Note: the PDK is modified. The flow below ran on IHP SG13G2 with a modified .lib file, in which the cells' delays, pin capacitances and power were randomly rescaled. The results are therefore not those of the original IHP SG13G2. The other PDK files (.lef, .gds, wire RC) are unchanged.

File: config.mk
export PLATFORM = ihp-sg13g2
export DESIGN_NAME = mc_control_unit
export DESIGN_NICKNAME = d
export VERILOG_FILES = /design/src/rtl/mc_control_unit_pkg.sv /design/src/rtl/mc_decode.sv /design/src/rtl/mc_control_unit.sv
export SDC_FILE = /design/constraint.sdc
export NUM_CORES = 1
export LEC_CHECK = 0
export ABC_AREA = 0
export BUFFER_PORTS_ARGS = -buffer_cell sg13g2_buf_4
export CAP_MARGIN = 30
export CORE_AREA = 20 20 83 86
export DETAILED_ROUTE_END_ITERATION = 16
export DIE_AREA = 0 0 103 106
export LIB_FILES = /design/modified/sg13g2_stdcell_typ_1p20V_25C.lib
export PLACE_DENSITY_LB_ADDON = 0.12
export SYNTH_ARGS = -nofsm -noshare
export SYNTH_HDL_FRONTEND = slang
export SYNTH_SLANG_ARGS = --single-unit
File: constraint.sdc
create_clock -name clk -period 0.9 [get_ports clk]
set_input_delay 0.18 -clock clk [delete_from_list [all_inputs] [get_ports clk]]
set_output_delay 0.18 -clock clk [all_outputs]
set_load 0.05 [all_outputs]
File: src/rtl/mc_control_unit_pkg.sv
// Shared constants for the TSC multi-cycle control unit:
// opcodes, ALU function codes, FSM states, mux select encodings.
package mc_control_unit_pkg;

  localparam int WORD_W = 16;
  localparam int FUNC_W = 6;

  localparam logic [3:0] OP_BNE   = 4'd0;
  localparam logic [3:0] OP_BEQ   = 4'd1;
  localparam logic [3:0] OP_BGZ   = 4'd2;
  localparam logic [3:0] OP_BLZ   = 4'd3;
  localparam logic [3:0] OP_ADI   = 4'd4;
  localparam logic [3:0] OP_ORI   = 4'd5;
  localparam logic [3:0] OP_LHI   = 4'd6;
  localparam logic [3:0] OP_LWD   = 4'd7;
  localparam logic [3:0] OP_SWD   = 4'd8;
  localparam logic [3:0] OP_JMP   = 4'd9;
  localparam logic [3:0] OP_JAL   = 4'd10;
  localparam logic [3:0] OP_RTYPE = 4'd15;

  localparam logic [5:0] FN_SHR = 6'd7;
  localparam logic [5:0] FN_JPR = 6'd25;
  localparam logic [5:0] FN_JRL = 6'd26;
  localparam logic [5:0] FN_WWD = 6'd28;
  localparam logic [5:0] FN_HLT = 6'd29;

  localparam logic [5:0] FUNC_ADD = 6'd0;
  localparam logic [5:0] FUNC_SUB = 6'd1;
  localparam logic [5:0] FUNC_AND = 6'd2;
  localparam logic [5:0] FUNC_ORR = 6'd3;
  localparam logic [5:0] FUNC_NOT = 6'd4;
  localparam logic [5:0] FUNC_TCP = 6'd5;
  localparam logic [5:0] FUNC_SHL = 6'd6;
  localparam logic [5:0] FUNC_SHR = 6'd7;
  localparam logic [5:0] FUNC_ADI = 6'd8;
  localparam logic [5:0] FUNC_ORI = 6'd9;
  localparam logic [5:0] FUNC_LHI = 6'd10;
  localparam logic [5:0] FUNC_LWD = 6'd11;
  localparam logic [5:0] FUNC_SWD = 6'd12;
  localparam logic [5:0] FUNC_BPC = 6'd13;

  localparam logic [1:0] SRCB_RT  = 2'd0;
  localparam logic [1:0] SRCB_IMM = 2'd1;
  localparam logic [1:0] SRCB_ONE = 2'd2;

  localparam logic [1:0] PC_ALU = 2'd0;
  localparam logic [1:0] PC_BR  = 2'd1;
  localparam logic [1:0] PC_JMP = 2'd2;
  localparam logic [1:0] PC_RS  = 2'd3;

  localparam logic [1:0] DST_RT   = 2'd0;
  localparam logic [1:0] DST_RD   = 2'd1;
  localparam logic [1:0] DST_LINK = 2'd2;

  localparam logic [1:0] WB_ALU = 2'd0;
  localparam logic [1:0] WB_MDR = 2'd1;
  localparam logic [1:0] WB_PC  = 2'd2;

  typedef enum logic [2:0] {
    S_IF, S_ID, S_EX, S_MEM, S_WB, S_HALT
  } state_t;

  typedef enum logic [3:0] {
    C_NOP, C_RTYPE, C_ITYPE, C_LWD,
    C_SWD, C_BR, C_JMP, C_JAL,
    C_JPR, C_JRL, C_WWD, C_HLT
  } iclass_t;

endpackage

File: src/rtl/mc_decode.sv
// Combinational decode: instr -> instruction class + EX-stage ALU op.
// Ports: instr in; cls, ex_op out.
module mc_decode
  import mc_control_unit_pkg::*;
(
  input  logic [15:0] instr,
  output iclass_t     cls,
  output logic [5:0]  ex_op
);

  logic [3:0] opc;
  logic [5:0] fn;
  logic       unused_bits;

  assign opc         = instr[15:12];
  assign fn          = instr[5:0];
  assign unused_bits = ^instr[11:6];

  always_comb begin
    cls   = C_NOP;
    ex_op = FUNC_ADD;
    unique case (1'b1)
      (opc <= OP_BLZ): begin
        cls   = C_BR;
        ex_op = FUNC_BPC;
      end
      (opc == OP_ADI): begin
        cls   = C_ITYPE;
        ex_op = FUNC_ADI;
      end
      (opc == OP_ORI): begin
        cls   = C_ITYPE;
        ex_op = FUNC_ORI;
      end
      (opc == OP_LHI): begin
        cls   = C_ITYPE;
        ex_op = FUNC_LHI;
      end
      (opc == OP_LWD): begin
        cls   = C_LWD;
        ex_op = FUNC_LWD;
      end
      (opc == OP_SWD): begin
        cls   = C_SWD;
        ex_op = FUNC_SWD;
      end
      (opc == OP_JMP): cls = C_JMP;
      (opc == OP_JAL): cls = C_JAL;
      (opc == OP_RTYPE && fn <= FN_SHR): begin
        // R-type func codes line up with FUNC_ADD..FUNC_SHR
        cls   = C_RTYPE;
        ex_op = FUNC_ADD + fn;
      end
      (opc == OP_RTYPE && fn == FN_JPR): cls = C_JPR;
      (opc == OP_RTYPE && fn == FN_JRL): cls = C_JRL;
      (opc == OP_RTYPE && fn == FN_WWD): cls = C_WWD;
      (opc == OP_RTYPE && fn == FN_HLT): cls = C_HLT;
      default: cls = C_NOP;
    endcase
  end

endmodule

File: src/rtl/mc_control_unit.sv
// Multi-cycle IF/ID/EX/MEM/WB control FSM for the 16-bit TSC CPU.
// Ports: clk, reset_n, instr, mem_ready, bcond in; ALU/mux/enable
// controls, wwd_valid, is_halted, num_inst out.
// Macro INST_COUNT_EN enables the retired-instruction counter.
module mc_control_unit
  import mc_control_unit_pkg::*;
#(
  parameter int WORD_W = 16,
  parameter int FUNC_W = 6
)(
  input  logic              clk,
  input  logic              reset_n,
  input  logic [WORD_W-1:0] instr,
  input  logic              mem_ready,
  input  logic              bcond,
  output logic [FUNC_W-1:0] alu_op,
  output logic              alu_src_a,
  output logic [1:0]        alu_src_b,
  output logic [1:0]        pc_src,
  output logic              pc_write,
  output logic              ir_write,
  output logic              i_or_d,
  output logic              mem_read,
  output logic              mem_write,
  output logic              reg_write,
  output logic [1:0]        reg_dst,
  output logic [1:0]        wb_src,
  output logic              wwd_valid,
  output logic              is_halted,
  output logic [WORD_W-1:0] num_inst
);

  state_t     state;
  state_t     nxt;
  iclass_t    cls;
  logic [5:0] ex_op;
  logic       retire;

  mc_decode u_dec (
    .instr (instr[15:0]),
    .cls   (cls),
    .ex_op (ex_op)
  );

  always_ff @(posedge clk or negedge reset_n) begin
    if (!reset_n) begin
      state     <= S_IF;
      is_halted <= 1'b0;
    end else begin
      state <= nxt;
      if (state == S_ID && cls == C_HLT)
        is_halted <= 1'b1;
    end
  end

  // Outputs are forced low while reset is held so an
  // in-flight memory request drops immediately.
  always_comb begin
    nxt       = state;
    retire    = 1'b0;
    alu_op    = '0;
    alu_src_a = 1'b0;
    alu_src_b = SRCB_RT;
    pc_src    = PC_ALU;
    pc_write  = 1'b0;
    ir_write  = 1'b0;
    i_or_d    = 1'b0;
    mem_read  = 1'b0;
    mem_write = 1'b0;
    reg_write = 1'b0;
    reg_dst   = DST_RT;
    wb_src    = WB_ALU;
    wwd_valid = 1'b0;
    if (reset_n) begin
      unique case (state)
        S_IF: begin
          mem_read = 1'b1;
          if (mem_ready) begin
            ir_write  = 1'b1;
            alu_op    = FUNC_ADD;
            alu_src_b = SRCB_ONE;
            pc_write  = 1'b1;
            nxt       = S_ID;
          end
        end
        S_ID: begin
          nxt    = S_IF;
          retire = 1'b1;
          unique case (cls)
            C_JMP: begin
              pc_src   = PC_JMP;
              pc_write = 1'b1;
            end
            C_JAL: begin
              pc_src    = PC_JMP;
              pc_write  = 1'b1;
              reg_write = 1'b1;
              reg_dst   = DST_LINK;
              wb_src    = WB_PC;
            end
            C_JPR: begin
              pc_src   = PC_RS;
              pc_write = 1'b1;
            end
            C_JRL: begin
              pc_src    = PC_RS;
              pc_write  = 1'b1;
              reg_write = 1'b1;
              reg_dst   = DST_LINK;
              wb_src    = WB_PC;
            end
            C_WWD: wwd_valid = 1'b1;
            C_HLT: nxt = S_HALT;
            C_NOP: ;
            default: begin
              retire = 1'b0;
              nxt    = S_EX;
            end
          endcase
        end
        S_EX: begin
          alu_op    = ex_op;
          alu_src_a = 1'b1;
          alu_src_b = SRCB_IMM;
          nxt       = S_WB;
          unique case (cls)
            C_BR: begin
              alu_src_a = 1'b0;
              pc_src    = PC_BR;
              pc_write  = bcond;
              retire    = 1'b1;
              nxt       = S_IF;
            end
            C_LWD, C_SWD: nxt = S_MEM;
            C_ITYPE: ;
            default: alu_src_b = SRCB_RT;
          endcase
        end
        S_MEM: begin
          i_or_d    = 1'b1;
          mem_read  = (cls == C_LWD);
          mem_write = (cls == C_SWD);
          if (mem_ready) begin
            if (cls == C_SWD) begin
              retire = 1'b1;
              nxt    = S_IF;
            end else begin
              nxt = S_WB;
            end
          end
        end
        S_WB: begin
          reg_write = 1'b1;
          reg_dst   = (cls == C_RTYPE) ? DST_RD : DST_RT;
          wb_src    = (cls == C_LWD) ? WB_MDR : WB_ALU;
          retire    = 1'b1;
          nxt       = S_IF;
        end
        S_HALT: ;
        default: nxt = S_IF;
      endcase
    end
  end

`ifdef INST_COUNT_EN
  logic [WORD_W-1:0] cnt;

  always_ff @(posedge clk or negedge reset_n) begin
    if (!reset_n)
      cnt <= '0;
    else if (retire)
      cnt <= cnt + 1'b1;
  end

  assign num_inst = cnt;
`else
  logic unused_retire;
  assign unused_retire = retire;
  assign num_inst      = '0;
`endif

endmodule

File: ihp-sg13g2_excerpts/config.mk
# From ihp-sg13g2/config.mk (excerpt)
# The design's config.mk overrides what is set with ?=.
export DONT_USE_CELLS += \
sg13g2_lgcp_1 \
sg13g2_sighold \
sg13g2_slgcp_1 \
sg13g2_dfrbp_2
export CORE_MARGIN ?= 17.5
export PLACE_DENSITY ?= 0.65
export MIN_ROUTING_LAYER    ?= Metal2
export MAX_ROUTING_LAYER    ?= Metal5
File: ihp-sg13g2_excerpts/tech.lef
# From ihp-sg13g2/lef/sg13g2_tech.lef (excerpt)
LAYER Metal2
  TYPE ROUTING ;
  DIRECTION VERTICAL ;
  PITCH 0.48 ;
  WIDTH 0.20 ;
END Metal2
LAYER Metal3
  TYPE ROUTING ;
  DIRECTION HORIZONTAL ;
  PITCH 0.42 ;
  WIDTH 0.20 ;
END Metal3
LAYER Metal4
  TYPE ROUTING ;
  DIRECTION VERTICAL ;
  PITCH 0.48 ;
  WIDTH 0.20 ;
END Metal4
LAYER Metal5
  TYPE ROUTING ;
  DIRECTION HORIZONTAL ;
  PITCH 0.42 ;
  WIDTH 0.20 ;
END Metal5
# From ihp-sg13g2/lef/sg13g2_stdcell.lef (excerpt)
SITE CoreSite
  CLASS CORE ;
  SIZE 0.48 BY 3.78 ;
END CoreSite
File: ihp-sg13g2_excerpts/setRC.tcl
# From ihp-sg13g2/setRC.tcl (excerpt)
# kohm/um and pF/um, for estimates until the routed wires are extracted.
set_layer_rc -layer Metal2 -resistance 2.53519E-03 -capacitance 1.69121E-04
set_layer_rc -layer Metal3 -resistance 1.54329E-03 -capacitance 1.82832E-04
set_layer_rc -layer Metal4 -resistance 6.31424E-04 -capacitance 1.66454E-04
set_layer_rc -layer Metal5 -resistance 6.84051E-04 -capacitance 8.57431E-05
set_wire_rc -signal -resistance 2.07259E-03 -capacitance 1.73072E-04
set_wire_rc -clock -resistance 2.48603E-03 -capacitance 1.44812E-04
File: ihp-sg13g2_excerpts/modified/cells.lib
/* Modified .lib (not the original IHP SG13G2 values) */
/* An excerpt, not the whole library; the values are the modified ones that the flow read. Cells:
   for some kinds of gate, the type with the most total area after synthesis (run 1). It also covers
   part of the worst setup path after layout (run 1). Delay tables are given for some arcs of that
   path, cut to the rows and columns near its slews and loads. Where several tables fit an arc's
   edges, the slowest sets its delay; tables that set no delay on this path are left out. The other
   tables are samples, cut to their first index points. Everything else is left out. */
/* /design/modified/sg13g2_stdcell_typ_1p20V_25C.lib (modified) */
library (sg13g2_stdcell_typ_1p20V_25C) {
  delay_model : table_lookup;
  capacitive_load_unit (1,pf);
  leakage_power_unit : "1pW";
  time_unit : "1ns";
  voltage_unit : "1V";
  nom_voltage : 1.2;
  power_lut_template (POWER_7x7ds1) {
    variable_1 : input_transition_time;
    variable_2 : total_output_net_capacitance;
  }
  lu_table_template (TIMING_DELAY_7x7ds1) {
    variable_1 : input_net_transition;
    variable_2 : total_output_net_capacitance;
  }
  power_lut_template (passive_POWER_7x1ds1) {
    variable_1 : input_transition_time;
  }
  cell (sg13g2_a22oi_1) {
    area : 10.8486;
    cell_leakage_power : 291.617;
    pin (Y) {
      direction : "output";
      function : "!((A1*A2)+(B1*B2))";
      timing () {
        related_pin : "A1";
        timing_sense : negative_unate;
        timing_type : combinational;
        when : "(A2 * B1)";
        cell_fall (TIMING_DELAY_7x7ds1) {
          index_1 ("0.0186, 0.0966");
          index_2 ("0.001, 0.0234, 0.039");
          values ( \
            "0.0284728, 0.0893888, 0.130465", \
            "0.0486952, 0.116294, 0.157636" \
          );
        }
      }
    }
    pin (A1) {
      direction : "input";
      capacitance : 0.00254496;
    }
    pin (A2) {
      direction : "input";
      capacitance : 0.00253847;
    }
    pin (B1) {
      direction : "input";
      capacitance : 0.00249105;
    }
    pin (B2) {
      direction : "input";
      capacitance : 0.00247262;
    }
  }
  cell (sg13g2_and3_1) {
    area : 12.7008;
    cell_leakage_power : 294.791;
    pin (X) {
      direction : "output";
      function : "(A*B*C)";
      timing () {
        related_pin : "A";
        timing_sense : positive_unate;
        timing_type : combinational;
        cell_rise (TIMING_DELAY_7x7ds1) {
          index_1 ("0.0186, 0.0966, 0.174");
          index_2 ("0.001, 0.0234");
          values ( \
            "0.0548392, 0.10096", \
            "0.074237, 0.120669", \
            "0.0883579, 0.135726" \
          );
        }
      }
    }
    pin (A) {
      direction : "input";
      capacitance : 0.00253572;
    }
    pin (B) {
      direction : "input";
      capacitance : 0.00251441;
    }
    pin (C) {
      direction : "input";
      capacitance : 0.00252248;
    }
  }
  cell (sg13g2_buf_1) {
    area : 7.2576;
    cell_leakage_power : 209.602;
    pin (X) {
      direction : "output";
      function : "A";
      internal_power () {
        related_pin : "A";
        rise_power (POWER_7x7ds1) {
          index_1 ("0.0186, 0.0966, 0.174");
          index_2 ("0.001, 0.0234");
          values ( \
            "0.00417153, 0.00447083", \
            "0.00397343, 0.00421875", \
            "0.00400116, 0.00418113" \
          );
        }
      }
    }
    pin (A) {
      direction : "input";
      capacitance : 0.00262553;
    }
  }
  cell (sg13g2_buf_16) {
    area : 45.36;
    pin (X) {
      direction : "output";
      function : "A";
      timing () {
        related_pin : "A";
        timing_sense : positive_unate;
        timing_type : combinational;
        cell_rise (TIMING_DELAY_7x7ds1) {
          index_1 ("0.0186, 0.0966");
          index_2 ("0.001, 0.3744");
          values ( \
            "0.0335818, 0.0779652", \
            "0.056166, 0.101266" \
          );
        }
      }
    }
    pin (A) {
      direction : "input";
      capacitance : 0.0197779;
    }
  }
  cell (sg13g2_buf_2) {
    area : 9.072;
    pin (X) {
      direction : "output";
      function : "A";
      timing () {
        related_pin : "A";
        timing_sense : positive_unate;
        timing_type : combinational;
        cell_rise (TIMING_DELAY_7x7ds1) {
          index_1 ("0.0186, 0.0966, 0.174");
          index_2 ("0.001, 0.0468");
          values ( \
            "0.033641, 0.0757212", \
            "0.056105, 0.0988338", \
            "0.0706398, 0.114257" \
          );
        }
      }
    }
    pin (A) {
      direction : "input";
      capacitance : 0.00303834;
    }
  }
  cell (sg13g2_buf_4) {
    area : 14.5152;
    pin (X) {
      direction : "output";
      function : "A";
      timing () {
        related_pin : "A";
        timing_sense : positive_unate;
        timing_type : combinational;
        cell_rise (TIMING_DELAY_7x7ds1) {
          index_1 ("0.0186, 0.0966, 0.174");
          index_2 ("0.001, 0.0936");
          values ( \
            "0.0425176, 0.0878832", \
            "0.0675372, 0.113612", \
            "0.0852414, 0.1328" \
          );
        }
      }
    }
    pin (A) {
      direction : "input";
      capacitance : 0.00429449;
    }
  }
  cell (sg13g2_dfrbpq_1) {
    area : 48.9888;
    cell_leakage_power : 934.244;
    pin (Q) {
      direction : "output";
      function : "IQ";
      timing () {
        related_pin : "CLK";
        timing_sense : non_unate;
        timing_type : rising_edge;
        cell_rise (TIMING_DELAY_7x7ds1) {
          index_1 ("0.0186, 0.0966, 0.174");
          index_2 ("0.001, 0.0234");
          values ( \
            "0.12505, 0.177245", \
            "0.155106, 0.207762", \
            "0.175642, 0.2282" \
          );
        }
      }
    }
    pin (CLK) {
      direction : "input";
      capacitance : 0.00218805;
      internal_power () {
        rise_power (passive_POWER_7x1ds1) {
          index_1 ("0.0186, 0.0966");
          values ( \
            "0.0106049, 0.0102341" \
          );
        }
      }
    }
    pin (D) {
      direction : "input";
      capacitance : 0.0011215;
    }
    pin (RESET_B) {
      direction : "input";
      capacitance : 0.00401846;
    }
    ff (IQ,IQN) {
      clear : "RESET_B'";
      clocked_on : "CLK";
      next_state : "D";
    }
  }
  cell (sg13g2_inv_1) {
    area : 5.4432;
    cell_leakage_power : 134.197;
    pin (Y) {
      direction : "output";
      function : "!(A)";
      timing () {
        related_pin : "A";
        timing_sense : negative_unate;
        timing_type : combinational;
        cell_rise (TIMING_DELAY_7x7ds1) {
          index_1 ("0.0186, 0.0966");
          index_2 ("0.001, 0.0234");
          values ( \
            "0.0166574, 0.0687665", \
            "0.0322651, 0.103177" \
          );
        }
      }
    }
    pin (A) {
      direction : "input";
      capacitance : 0.00309685;
    }
  }
  cell (sg13g2_nand2b_1) {
    area : 9.072;
    cell_leakage_power : 225.082;
    pin (Y) {
      direction : "output";
      function : "!(!A_N*B)";
    }
    pin (A_N) {
      direction : "input";
      capacitance : 0.00210765;
    }
    pin (B) {
      direction : "input";
      capacitance : 0.00284385;
    }
  }
  cell (sg13g2_nand3_1) {
    area : 9.072;
    pin (Y) {
      direction : "output";
      function : "!(A*B*C)";
      timing () {
        related_pin : "C";
        timing_sense : negative_unate;
        timing_type : combinational;
        cell_fall (TIMING_DELAY_7x7ds1) {
          index_1 ("0.0186, 0.0966");
          index_2 ("0.001, 0.0234");
          values ( \
            "0.0508645, 0.171337", \
            "0.0737747, 0.199149" \
          );
        }
      }
    }
    pin (A) {
      direction : "input";
      capacitance : 0.00270698;
    }
    pin (B) {
      direction : "input";
      capacitance : 0.00282892;
    }
    pin (C) {
      direction : "input";
      capacitance : 0.00280042;
    }
  }
  cell (sg13g2_nor2_1) {
    area : 7.2576;
    cell_leakage_power : 180.773;
    pin (Y) {
      direction : "output";
      function : "!(A+B)";
      internal_power () {
        related_pin : "B";
        rise_power (POWER_7x7ds1) {
          index_1 ("0.0186, 0.0966, 0.174");
          index_2 ("0.001, 0.0234");
          values ( \
            "0.00244761, 0.00290542", \
            "0.00235621, 0.00262787", \
            "0.00252505, 0.00260363" \
          );
        }
      }
    }
    pin (A) {
      direction : "input";
      capacitance : 0.00337515;
    }
    pin (B) {
      direction : "input";
      capacitance : 0.00324016;
    }
  }
  cell (sg13g2_nor4_2) {
    area : 21.7728;
    pin (Y) {
      direction : "output";
      function : "!(A+B+C+D)";
      timing () {
        related_pin : "B";
        timing_sense : negative_unate;
        timing_type : combinational;
        cell_rise (TIMING_DELAY_7x7ds1) {
          index_1 ("0.0186, 0.0966, 0.174");
          index_2 ("0.001, 0.0468");
          values ( \
            "0.0723534, 0.259222", \
            "0.089605, 0.277377", \
            "0.100833, 0.291817" \
          );
        }
      }
    }
    pin (A) {
      direction : "input";
      capacitance : 0.00639236;
    }
    pin (B) {
      direction : "input";
      capacitance : 0.00634605;
    }
    pin (C) {
      direction : "input";
      capacitance : 0.00629599;
    }
    pin (D) {
      direction : "input";
      capacitance : 0.00614271;
    }
  }
  cell (sg13g2_o21ai_1) {
    area : 9.072;
    cell_leakage_power : 310.268;
    pin (Y) {
      direction : "output";
      function : "!((A1+A2)*B1)";
      timing () {
        related_pin : "A2";
        timing_sense : negative_unate;
        timing_type : combinational;
        cell_rise (TIMING_DELAY_7x7ds1) {
          index_1 ("0.0186, 0.0966");
          index_2 ("0.001, 0.0234");
          values ( \
            "0.0391841, 0.144964", \
            "0.0588913, 0.168835" \
          );
        }
      }
    }
    pin (A1) {
      direction : "input";
      capacitance : 0.00262981;
    }
    pin (A2) {
      direction : "input";
      capacitance : 0.00260567;
    }
    pin (B1) {
      direction : "input";
      capacitance : 0.00250351;
    }
  }
  cell (sg13g2_or2_1) {
    area : 9.072;
    cell_leakage_power : 314.812;
    pin (X) {
      direction : "output";
      function : "(A+B)";
      timing () {
        related_pin : "A";
        timing_sense : positive_unate;
        timing_type : combinational;
        cell_rise (TIMING_DELAY_7x7ds1) {
          index_1 ("0.0186, 0.0966, 0.174");
          index_2 ("0.001, 0.0234, 0.039");
          values ( \
            "0.0310017, 0.0672876, 0.0911757", \
            "0.0514417, 0.0880154, 0.111933", \
            "0.0646234, 0.101675, 0.12557" \
          );
        }
      }
    }
    pin (A) {
      direction : "input";
      capacitance : 0.00251812;
    }
    pin (B) {
      direction : "input";
      capacitance : 0.00234306;
    }
  }
  cell (sg13g2_tielo) {
    area : 7.2576;
    cell_leakage_power : 107.597;
    pin (L_LO) {
      direction : "output";
      function : "0";
    }
  }
  cell (sg13g2_xnor2_1) {
    area : 14.5152;
    cell_leakage_power : 334.999;
    pin (Y) {
      direction : "output";
      function : "!(A^B)";
      timing () {
        related_pin : "A";
        timing_sense : non_unate;
        timing_type : combinational;
        cell_rise (TIMING_DELAY_7x7ds1) {
          index_1 ("0.0186, 0.0966");
          index_2 ("0.001, 0.0234");
          values ( \
            "0.0359014, 0.123034", \
            "0.0540789, 0.144265" \
          );
        }
      }
    }
    pin (A) {
      direction : "input";
      capacitance : 0.00466609;
    }
    pin (B) {
      direction : "input";
      capacitance : 0.0042233;
    }
  }
}
(results with the modified .lib)
# Word-level counts from Yosys, hierarchy flattened
# Cells that the tools add are included.
# classes
magnitude_cmp	2
n_eq_ne	30
mux	47
n_bitwise	1
reduce_logical	17
# op_table
operator	count
$pmux W4 S11	1
$pmux W6 S7	1
$eq A4 B3 Y1 const B	8
$eq A4 B4 Y1 const B	8
$eq A6 B5 Y1 const B	4
$mux W1	23
$pmux W2 S2	5
$pmux W3 S5	1
$mux W2	6
$mux W6	2
$pmux W3 S2	2
$mux W3	3
$eq A4 B2 Y1 const B	2
$reduce_or A2 Y1	4
$reduce_or A4 Y1	2
$eq A3 B2 Y1 const B	2
$eq A3 B3 Y1 const B	2
$le A6 B3 Y1 const B	1
$logic_and A1 B1 Y1	6
$reduce_or A6 Y1	1
$eq A4 B1 Y1 const B	1
$le A4 B2 Y1 const B	1
$logic_not A4 Y1	1
$ne A2 B2 Y1 const B	2
other kinds (7)	8
# totals
reg_bits	4
in_bits	20
out_inout_bits	39
wordCells	99

# Longest topological paths before layout
# Gate-level depths: netlist (run 1).
# logic_depth
ltp_word	8
depth_mapped	5
mapped_depth_nobuf	4

# Modules after synthesis
# A second synthesis (run 1) with hierarchy kept.
# hier_totals
hier_cells	160
hier_area_um2	1641.9
# modules_own_cells
mod	n_inst	cells_per_inst	area_per_inst_um2	seq_area_each_um2
mc_control_unit	1	118	1253.7	196.0
mc_decode	1	42	388.2	0.0

# Least setup slack after synthesis (run 1)
# No wires, ideal clock.
# synth_path
path_kind	input -> output
start	input port instr[4]
end	output port wb_src[1]
arrival_ns	0.850
t_required_ns	0.720
setup_slack_ns	-0.130
path_stages	5
path_buffers	1
path_cell_list	nand3_1 -> nor4_2 -> a22oi_1 -> nor2_1 -> buf_1
# synth_via
elab_chain_cells	8
elab_cells_between_ends	17
classes_between	order compare: 1; eq/ne: 6; mux: 4; reduce/logical: 6
# synth_rtl
element	line_no	rtl
start: declaration	mc_control_unit.sv:13	input logic [WORD_W-1:0] instr,
$le A6 B3 Y1 (tied with other cells)	mc_decode.sv:49	(opc == OP_RTYPE && fn <= FN_SHR): begin
$logic_and A1 B1 Y1 (on tied branches)	--	
$pmux W4 S11 *	mc_decode.sv:22	unique case (1'b1)
$eq A4 B4 Y1 / $eq A4 B3 Y1 (equally long branches)	mc_control_unit.sv:89	unique case (cls)
$reduce_or A2 Y1 (no line) *	--	
$mux W2 *	mc_control_unit.sv:89	
$pmux W2 S2 *	mc_control_unit.sv:75	unique case (state)
$mux W2 *	mc_control_unit.sv:74	if (reset_n) begin
end: declaration	mc_control_unit.sv:27	output logic [1:0] wb_src,
# Mark *: on every way between the ends. The rest lies on a longest branch, timed or not.

# Worst setup path in the final report (run 1)
# layout_path
start	input port instr[4]
end	output port reg_write
# layout_via
elab_chain_cells	8
elab_cells_between_ends	17
classes_between	order compare: 1; eq/ne: 6; mux: 4; reduce/logical: 6
# layout_rtl
element	line_no	rtl
$le A6 B3 Y1 (tied with other cells)	mc_decode.sv:49	
$logic_and A1 B1 Y1 (on tied branches)	--	
$pmux W4 S11 *	mc_decode.sv:22	
$eq A4 B4 Y1 / $eq A4 B3 Y1 (equally long branches)	mc_control_unit.sv:89	
$reduce_or A2 Y1 (no line) *	--	
$mux W1 *	mc_control_unit.sv:89	
$pmux W1 S2 *	mc_control_unit.sv:75	
$mux W1 *	mc_control_unit.sv:74	
end: declaration	mc_control_unit.sv:25	output logic reg_write,
# Marked as above.

# Use of the excerpt's cells after synthesis (run 1)
# synth_cell_usage
cell	count	total_area_um2
dfrbpq_1	4	196.0
buf_1	21	152.4
nor2_1	13	94.3
a22oi_1	7	75.9
o21ai_1	8	72.6
nand2b_1	7	63.5
inv_1	7	38.1
or2_1	4	36.3
xnor2_1	2	29.0
nand3_1	3	27.2
and3_1	2	25.4
nor4_2	1	21.8
buf_2	1	9.1
tielo	1	7.3
other types (15)	36	386.5
all cells	117	1235.3

# Cell delays on the worst setup path of the routed design (run 1)
# Loads are pin plus wire capacitance. Wire resistance can move a delay away from a plain table lookup.
# layout_path_start
path_kind	input -> output
port_arrival_ns	0.1800
# layout_arcs
cell	pins	edge_in_out	wire_delay_in_ns	input_slew_ns	fanout	load_cap_pF	arc_delay_ns	out_arrival_ns
buf_16	A->X	rise->rise	0.0004	0.0007	3	0.0121	0.0297	0.2100
nand3_1	C->Y	rise->fall	0.0001	0.0097	1	0.0091	0.0913	0.3015
nor4_2	B->Y	fall->rise	0.0001	0.0840	1	0.0044	0.1008	0.4024
buf_2	A->X	rise->rise	0.0000	0.0690	5	0.0202	0.0658	0.4682
a22oi_1	A1->Y	rise->fall	0.0002	0.0313	2	0.0112	0.0598	0.5282
o21ai_1	A2->Y	fall->rise	0.0001	0.0571	1	0.0060	0.0730	0.6013
buf_4	A->X	rise->rise	0.0001	0.0650	1	0.0539	0.0830	0.6844
# layout_path_end
arrival_ns	0.6852
t_required_ns	0.7200
setup_slack_ns	0.0348

(results with the modified .lib)
==> results of run 1 <==
## final timing paths
check	from	endpoint	slack, ns	cells after the start
max	instr[4]	reg_write	0.03	7
min	is_halted	is_halted	0.21	1
max reg2reg	state[2]	state[0]	0.12	5
min reg2reg	is_halted	is_halted	0.21	1
max in group asynchronous	reset_n	state[1]	0.64	1
min in group asynchronous	reset_n	is_halted	0.24	1
## flip-flops by register name (all words and copies together), names as in the netlist
name,count
state,3
is_halted,1
## critical path: cells and delay by family
kind / cells / cell delay (ns)
AND/OR/NAND/NOR: 2 / 0.19
buffers and inverters: 3 / 0.18
AO/OA/AOI/OAI: 2 / 0.13
## timing repair
item | 4_1_cts | 5_1_grt
setup endpoints to repair | 0 | 8
gates resized for setup | 0 | 7
setup buffers | 0 | 4
## metrics by stage
| stage | setup slack (ns) | power [mW] | std cells | utilization, % | TNS, ns |
|---|---|---|---|---|---|
| 2_1_floorplan | -0.0206 | 0.853 | 134 | - | -0.0491 |
| 3_3_place_gp | 0.0212 | 1.01 | 158 | 47.4 | 0 |
| 3_5_place_dp | 0.0186 | 1.01 | 158 | 47.4 | 0 |
| 4_1_cts | 0.0177 | 1.10 | 161 | 48.1 | 0 |
| 5_1_grt | -0.0182 | 1.22 | 165 | 51.2 | -0.0370 |
| 6_report | 0.0347 | 1.12 | 165 | 51.2 | 0 |
## report_power, final
part / internal (mW) / total [mW] / switching, mW
logic: 0.240 / 0.690 / 0.450
registers: 0.301 / 0.345 / 0.0444
clock network: 0.0474 / 0.0875 / 0.0399
## synthesized netlist by cell type
| master | number |
|---|---|
| nor4_2 | 1 |
| a221oi_1 | 1 |
| and2_1 | 1 |
| buf_8 | 1 |
| nand2_1 | 3 |
| nand2b_1 | 7 |
| nand3b_1 | 2 |
| inv_1 | 7 |
| a21o_1 | 3 |
| tielo | 1 |
| nor3_1 | 2 |
| nand4_1 | 2 |
| nor2_1 | 13 |
| or2_1 | 4 |
| xnor2_1 | 2 |
| o21ai_1 | 8 |
| or4_1 | 1 |
| dfrbpq_1 | 4 |
| buf_2 | 1 |
| nand2_2 | 1 |
| nor4_1 | 4 |
| nand3_1 | 3 |
| xor2_1 | 1 |
| buf_1 | 21 |
| a21oi_1 | 7 |
| nor2b_1 | 6 |
| nor2b_2 | 1 |
| a22oi_1 | 7 |
| and3_1 | 2 |
## area by class of cell
| type | count | area, um^2 | area share [%] |
|---|---|---|---|
| Tie cell | 18 | 131 | 6.77 |
| Sequential cell | 4 | 198 | 10.2 |
| Timing Repair Buffer | 51 | 691 | 35.8 |
| Multi-Input combinational cell | 82 | 846 | 43.8 |
| Clock buffer | 3 | 27.2 | 1.41 |
| Inverter | 7 | 38.1 | 1.97 |
## metal layers
layer	track usage, %	wire (um)
Metal3	7.93	1820
Metal5	0	0
Metal2	13.2	2120
Metal4	0	18
## kinds of logic (layout without fill, tap and decap cells)
family	Yosys count	in the layout
AND/OR/NAND/NOR	53	53
buffers and inverters	30	61
AO/OA/AOI/OAI	26	26
flip-flops	4	4
XOR/XNOR	3	3
other	1	18
==> impl_metrics.tcl, run 1 <==
set metrics [dict create \
    status "completed" \
    syn_to_final_growth_pct 56.2 \
    filler_cell_count 240 \
    critical_path.slowest_cell "nor4_2" \
    final_nets 187 \
    vias 873 \
    rows 16 \
    worst_slew_margin_rel_pct 91.4 \
    required_ns 0.72 \
    synth_comb_area_leader "simple AND/OR/NAND/NOR gates" \
    max_freq_mhz 1160 \
    yosys.cell_types.count 29 \
    firstDrtPassIters 4 \
    fp.coreArea_um2 3770 \
    post-route-period-util_pct 96.1 \
    taps 0 \
    cp-end-kind "primary output" \
    start_kind "input pin" \
    hold_slack_ns 0.208 \
    numCtsBuffers 3 \
    clk_pin_slew_ns 0.02 \
    cts_root_buf "buf_2" \
    drc_errors 0 \
    period_needed_ns 0.865 \
    clock-skew-final_ns 0.000450 \
    synth_simple_gate_area_share_pct 40.5 \
    port_buffers 34 \
    fp.dieH_um 106 \
    finalHoldViolations 0 \
    dp_hpwl_um 3380 \
    ios 59 \
    die_x_um 103 \
    drv_fanout 0 \
    muxShareOfSynthArea_pct 0 \
    drt_iter0_drc 73 \
    syn_area_um2 1240 \
    grt_pass1_wl_um 6200 \
    syn_inst 117 \
    syn_avg_cell_area_um2 10.6 \
    path_cells "buf_16 > nand3_1 > nor4_2 > buf_2 > a22oi_1 > o21ai_1 > buf_4" \
    cts.sinks 4 \
    synth_compound_area_share_pct 21.4 \
    grt_overflow 0 \
    hp-class "register to register" \
    rsz0062_at_grt "true" \
    slowest_delay_ns 0.10 \
    cellPowerDensity_nw_per_um2 581 \
    fin_area_um2 1930 \
    synth_largest_area_cell "dfrbpq_1" \
    vias_per_cell 5.29 \
    synth_xor_area_share_pct 3.52 \
    drv_cap 0 \
    final_common_cell "buf_4" \
    synthTopCellsByArea "dfrbpq_1 16%, buf_1 12%, nor2_1 7.6%" \
    tightest_slew_ns 0.214 \
    drtAntennaViolNets 0 \
    crit_arrival_ns 0.69 \
    htree_levels 1 \
    grt_pass1_vias 942 \
    drt-total-wl_um 3960 \
    post_drt_wl_per_cell_um 24.0 \
    drv_slew 0 \
    dieArea_um2 10900 \
    ys_ff_latch 4 \
    layout-drive-gt1-share_pct 29.1 \
    antennaDiodeCount 0 \
    final_cell_mix "31 x buf_4, 18 x tielo, 15 x buf_1, 11 x nor2_1, 8 x o21ai_1" \
    criticalPathCategory "input pin to primary output" \
    insertion_delay_ns 0.08 \
    p_leak_nw 240 \
    cts-hold-fix-buffers 0 \
    cp_max_fo 5 \
    cts_tree "done" \
    clockBufferDepth 2 \
    initial_core_util_pct 32.7 \
    ir_worst_vdd_v 0.00533 \
    postPlaceCellArea_um2 1790 \
    grt_max_degree 9 \
    synth_top_area_share_pct 15.9 \
    yosysSeqAreaShare_pct 15.9 \
    gp_congestion 0.546 \
    setup_violations 0 \
    grt_usage_pct 5.09 \
    antenna_found_initial 0 \
    yosysWarnings 1 \
]
Note: power is estimated with default switching activity, not from simulation.
==> run 2: changes to the inputs <==
CORE_AREA = 25 25 88 91   (was 20 20 83 86)
DIE_AREA = 0 0 113 116   (was 0 0 103 106)
(results with the modified .lib)
==> impl_metrics.tcl, run 2 (synthesis results as in run 1) <==
set metrics [dict create \
    layout-drive-gt1-share_pct 29.5 \
    insertion_delay_ns 0.08 \
    htree_levels 1 \
    regMostFlops "state" \
    final_cell_mix "31 x buf_4, 18 x tielo, 16 x buf_1, 11 x nor2_1, 8 x o21ai_1" \
    tightest_slew_ns 0.181 \
    status "completed" \
    reg.largest.list "state (3), is_halted (1)" \
    syn_to_final_growth_pct 54.2 \
    drt_iter0_drc 31 \
    drt-total-wl_um 4110 \
    crit_arrival_ns 0.69 \
    grt_pass1_vias 900 \
    antenna_found_initial 0 \
    rows 17 \
    start_kind "input pin" \
    finalHoldViolations 0 \
    vias 838 \
    hold_slack_ns 0.210 \
    ir_worst_vdd_v 0.00761 \
    hp-class "register to register" \
    clockBufferDepth 2 \
    slowest_delay_ns 0.10 \
    cts_tree "done" \
    final_nets 188 \
    fin_ws_ns 0.0301 \
    final_common_cell "buf_4" \
    max_freq_mhz 1150 \
    vias_per_cell 5.05 \
    critical_path.slowest_cell "nor4_2" \
    worst_slew_margin_rel_pct 92.8 \
    die_x_um 113 \
    largest_reg_flops 3 \
    critPathTopFamily "simple AND/OR/NAND/NOR gates" \
    firstDrtPassIters 4 \
    fp.coreArea_um2 4010 \
    taps 0 \
    dieArea_um2 13100 \
    clock-skew-final_ns 0.000428 \
    setup_violations 0 \
    ios 59 \
    drc_errors 0 \
    clk_pin_slew_ns 0.02 \
    drv_fanout 0 \
    port_buffers 34 \
    initial_core_util_pct 30.8 \
    gp_congestion 0.541 \
    grt_usage_pct 4.23 \
    criticalPathCategory "input pin to primary output" \
    drv_cap 0 \
    dp_hpwl_um 3650 \
    post_drt_wl_per_cell_um 24.8 \
    cp-end-kind "primary output" \
    cellPowerDensity_nw_per_um2 587 \
    post-route-period-util_pct 96.7 \
    cts_root_buf "buf_2" \
    path_cells "buf_8 > nand3_1 > nor4_2 > buf_2 > nand4_1 > nand2b_1 > buf_4" \
    pre_cts_ws_ns 0.0220 \
    cts-hold-fix-buffers 0 \
    finalPower_mw 1.12 \
    cp_max_fo 5 \
    p_leak_nw 264 \
    grt_overflow 0 \
    numCtsBuffers 3 \
    required_ns 0.72 \
    grt_max_degree 9 \
    drv_slew 0 \
    drtAntennaViolNets 0 \
    cts.sinks 4 \
    final_util_pct 47.5 \
    grt_pass1_wl_um 6110 \
    antennaDiodeCount 0 \
    cp.buffers_inverters 3 \
    fp.dieH_um 116 \
    period_needed_ns 0.870 \
]
## run 2: cell count changes in the layout (fill, tap and decap cells not counted), sizes merged
cell  change
buf       +1
## run 2: timing repair
item / 4_1_cts / 5_1_grt
resized for setup: 0 / 7
hold endpoints to repair: 0 / 0
endpoints found under the setup margin: 0 / 7
setup buffers: 0 / 2
## run 2: path summary, 6_finish.rpt
path | from | endpoint | slack [ns] | cells after the start
max | instr[4] | pc_src[0] | 0.03 | 7
min | is_halted | is_halted | 0.21 | 1
max reg2reg | state[2] | state[0] | 0.15 | 5
min reg2reg | is_halted | is_halted | 0.21 | 1
max in group asynchronous | reset_n | is_halted | 0.64 | 1
min in group asynchronous | reset_n | state[1] | 0.24 | 1
## run 2: final cells by class
class                      instances  area, um^2
clock buffer                       3        27.2
fill                             273        2100
inverter                           7        38.1
multi-input combinational         82         856
sequential                         4         198
tie                               18         131
timing repair buffer              52         655
## run 2: routing by layer
metal	global-route usage (%)	wire length, um	up-vias
Metal1	-	-	472
Metal2	10.9	2450	361
Metal3	6.44	1660	5
Metal4	0	7	0
Metal5	0	0	-
## run 2: report_power, final
part	internal, mW	switching, mW
Sequential	0.301	0.0513
Clock	0.0475	0.0413
Combinational	0.233	0.443
## run 2: worst register-to-register path, delay by kind of cell (launching register included)
family | cells | stage delay [ns]
simple gates | 4 | 0.42
flops | 1 | 0.18
buf+inv | 1 | 0.07
## run 2: stage by stage
step	cells	area (um^2)	setup TNS, ns
after floorplan	134	1380	-0.0491
after global placement	161	1810	0
final	166	1910	0
after global routing	166	1910	-0.0187
after CTS	164	1840	0
after detailed placement	161	1810	0
==> run 3: changes to the inputs <==
CTS_BUF_LIST = sg13g2_buf_4 sg13g2_buf_8   (was unset)
(results with the modified .lib)
==> impl_metrics.tcl, run 3 (synthesis results as in run 1) <==
set metrics [dict create \
    drv_fanout 0 \
    setup_violations 0 \
    gp_congestion 0.541 \
    worst_slew_margin_rel_pct 92.9 \
    drc_errors 0 \
    layout-drive-gt1-share_pct 30.1 \
    final_common_cell "buf_4" \
    post_drt_wl_per_cell_um 24.7 \
    largest_reg_flops 3 \
    status "completed" \
    final_cell_mix "34 x buf_4, 18 x tielo, 16 x buf_1, 11 x nor2_1, 8 x o21ai_1" \
    vias_per_cell 5.05 \
    max_freq_mhz 1150 \
    rows 17 \
    fin_ws_ns 0.0321 \
    post-route-period-util_pct 96.4 \
    syn_to_final_growth_pct 55.8 \
    dp_hpwl_um 3650 \
    final-seq-area_um2 198 \
    numCtsBuffers 3 \
    cp_max_fo 5 \
    hp-class "register to register" \
    highest_layer "Metal4" \
    tns_ns 0 \
    drv_slew 0 \
    antenna_found_initial 0 \
    wl_metal2_um 2420 \
    cp-end-kind "primary output" \
    criticalPathCategory "input pin to primary output" \
    initial_core_util_pct 30.8 \
    ios 59 \
    die_x_um 113 \
    vias 838 \
    cellPowerDensity_nw_per_um2 607 \
    wl_metal4_um 4 \
    insertion_delay_ns 0.09 \
    grt_overflow 0 \
    port_buffers 34 \
    grt_usage_pct 4.23 \
    drtAntennaViolNets 0 \
    grt_pass1_vias 900 \
    firstDrtPassIters 4 \
    crit_arrival_ns 0.69 \
    clock-skew-final_ns 0.000420 \
    taps 0 \
    antennaDiodeCount 0 \
    clockBufferDepth 2 \
    fp.coreArea_um2 4010 \
    ir_worst_vdd_v 0.00761 \
    filler_cell_count 269 \
    multi_input_area_um2 860 \
    required_ns 0.72 \
    start_kind "input pin" \
    grt_max_degree 9 \
    finalHoldViolations 0 \
    fp.dieH_um 116 \
    p_leak_nw 263 \
    drt-total-wl_um 4100 \
    cts.sinks 4 \
    dr_wl_metal3_um 1680 \
    tightest_slew_ns 0.178 \
    drt_iter0_drc 35 \
    final_nets 188 \
    dieArea_um2 13100 \
    regMostFlops "state" \
    cts_root_buf "buf_4" \
    reg.largest.list "state (3), is_halted (1)" \
    drv_cap 0 \
    pre_cts_ws_ns 0.0220 \
    cts_tree "done" \
    htree_levels 1 \
    clk_pin_slew_ns 0.01 \
    grt_pass1_wl_um 6110 \
    period_needed_ns 0.868 \
]
run 3: worst paths after layout:
check                          start        end  slack (ns)  depth (start not counted)
setup reg to reg            state[2]   state[0]        0.16                          5
hold / removal             is_halted  is_halted        0.21                          1
max in group asynchronous    reset_n  is_halted        0.65                          1
min in group asynchronous    reset_n   state[1]        0.23                          1
hold reg to reg            is_halted  is_halted        0.21                          1
setup / recovery            instr[4]  pc_src[0]        0.03                          7
run 3: metal layers:
metal / GRT usage (%) / vias to the layer above
Metal5: 0 / -
Metal4: 0 / 0
Metal3: 6.44 / 3
Metal2: 10.9 / 361
Metal1: - / 474
run 3: critical path: stages:
cell and delay [ns]:
buf_8 0.03, nand3_1 0.08, nor4_2 0.10, buf_2 0.07
nand4_1 0.10, nand2b_1 0.05, buf_4 0.08
run 3: report_power, final:
group | switching [mW] | internal [mW]
logic | 0.448 | 0.234
registers | 0.0515 | 0.301
clock network | 0.0450 | 0.0883
run 3: cell type report:
type	instances	area share, %
Sequential cell	4	10.3
Inverter	7	1.98
Multi-Input combinational cell	82	44.7
Clock buffer	3	2.26
Tie cell	18	6.79
Timing Repair Buffer	52	34.0
run 3: what timing repair did:
action / in CTS / in global routing
setup buffers: 0 / 2
hold buffers: 0 / 0
endpoints found under the hold margin: 0 / 0
gates resized for setup: 0 / 8
setup endpoints to repair: 0 / 8
run 3: metrics by stage:
step	cells	hold slack (ns)	cell area (um^2)	total power, mW	util (%)
3_3_place_gp	161	0.208	1810	1.00	45.1
6_report	166	0.210	1930	1.17	48.0
4_1_cts	164	0.211	1850	1.15	46.2
5_1_grt	166	0.222	1930	1.26	48.0
2_1_floorplan	134	0.249	1380	0.853	-
3_5_place_dp	161	0.207	1810	1.01	45.1
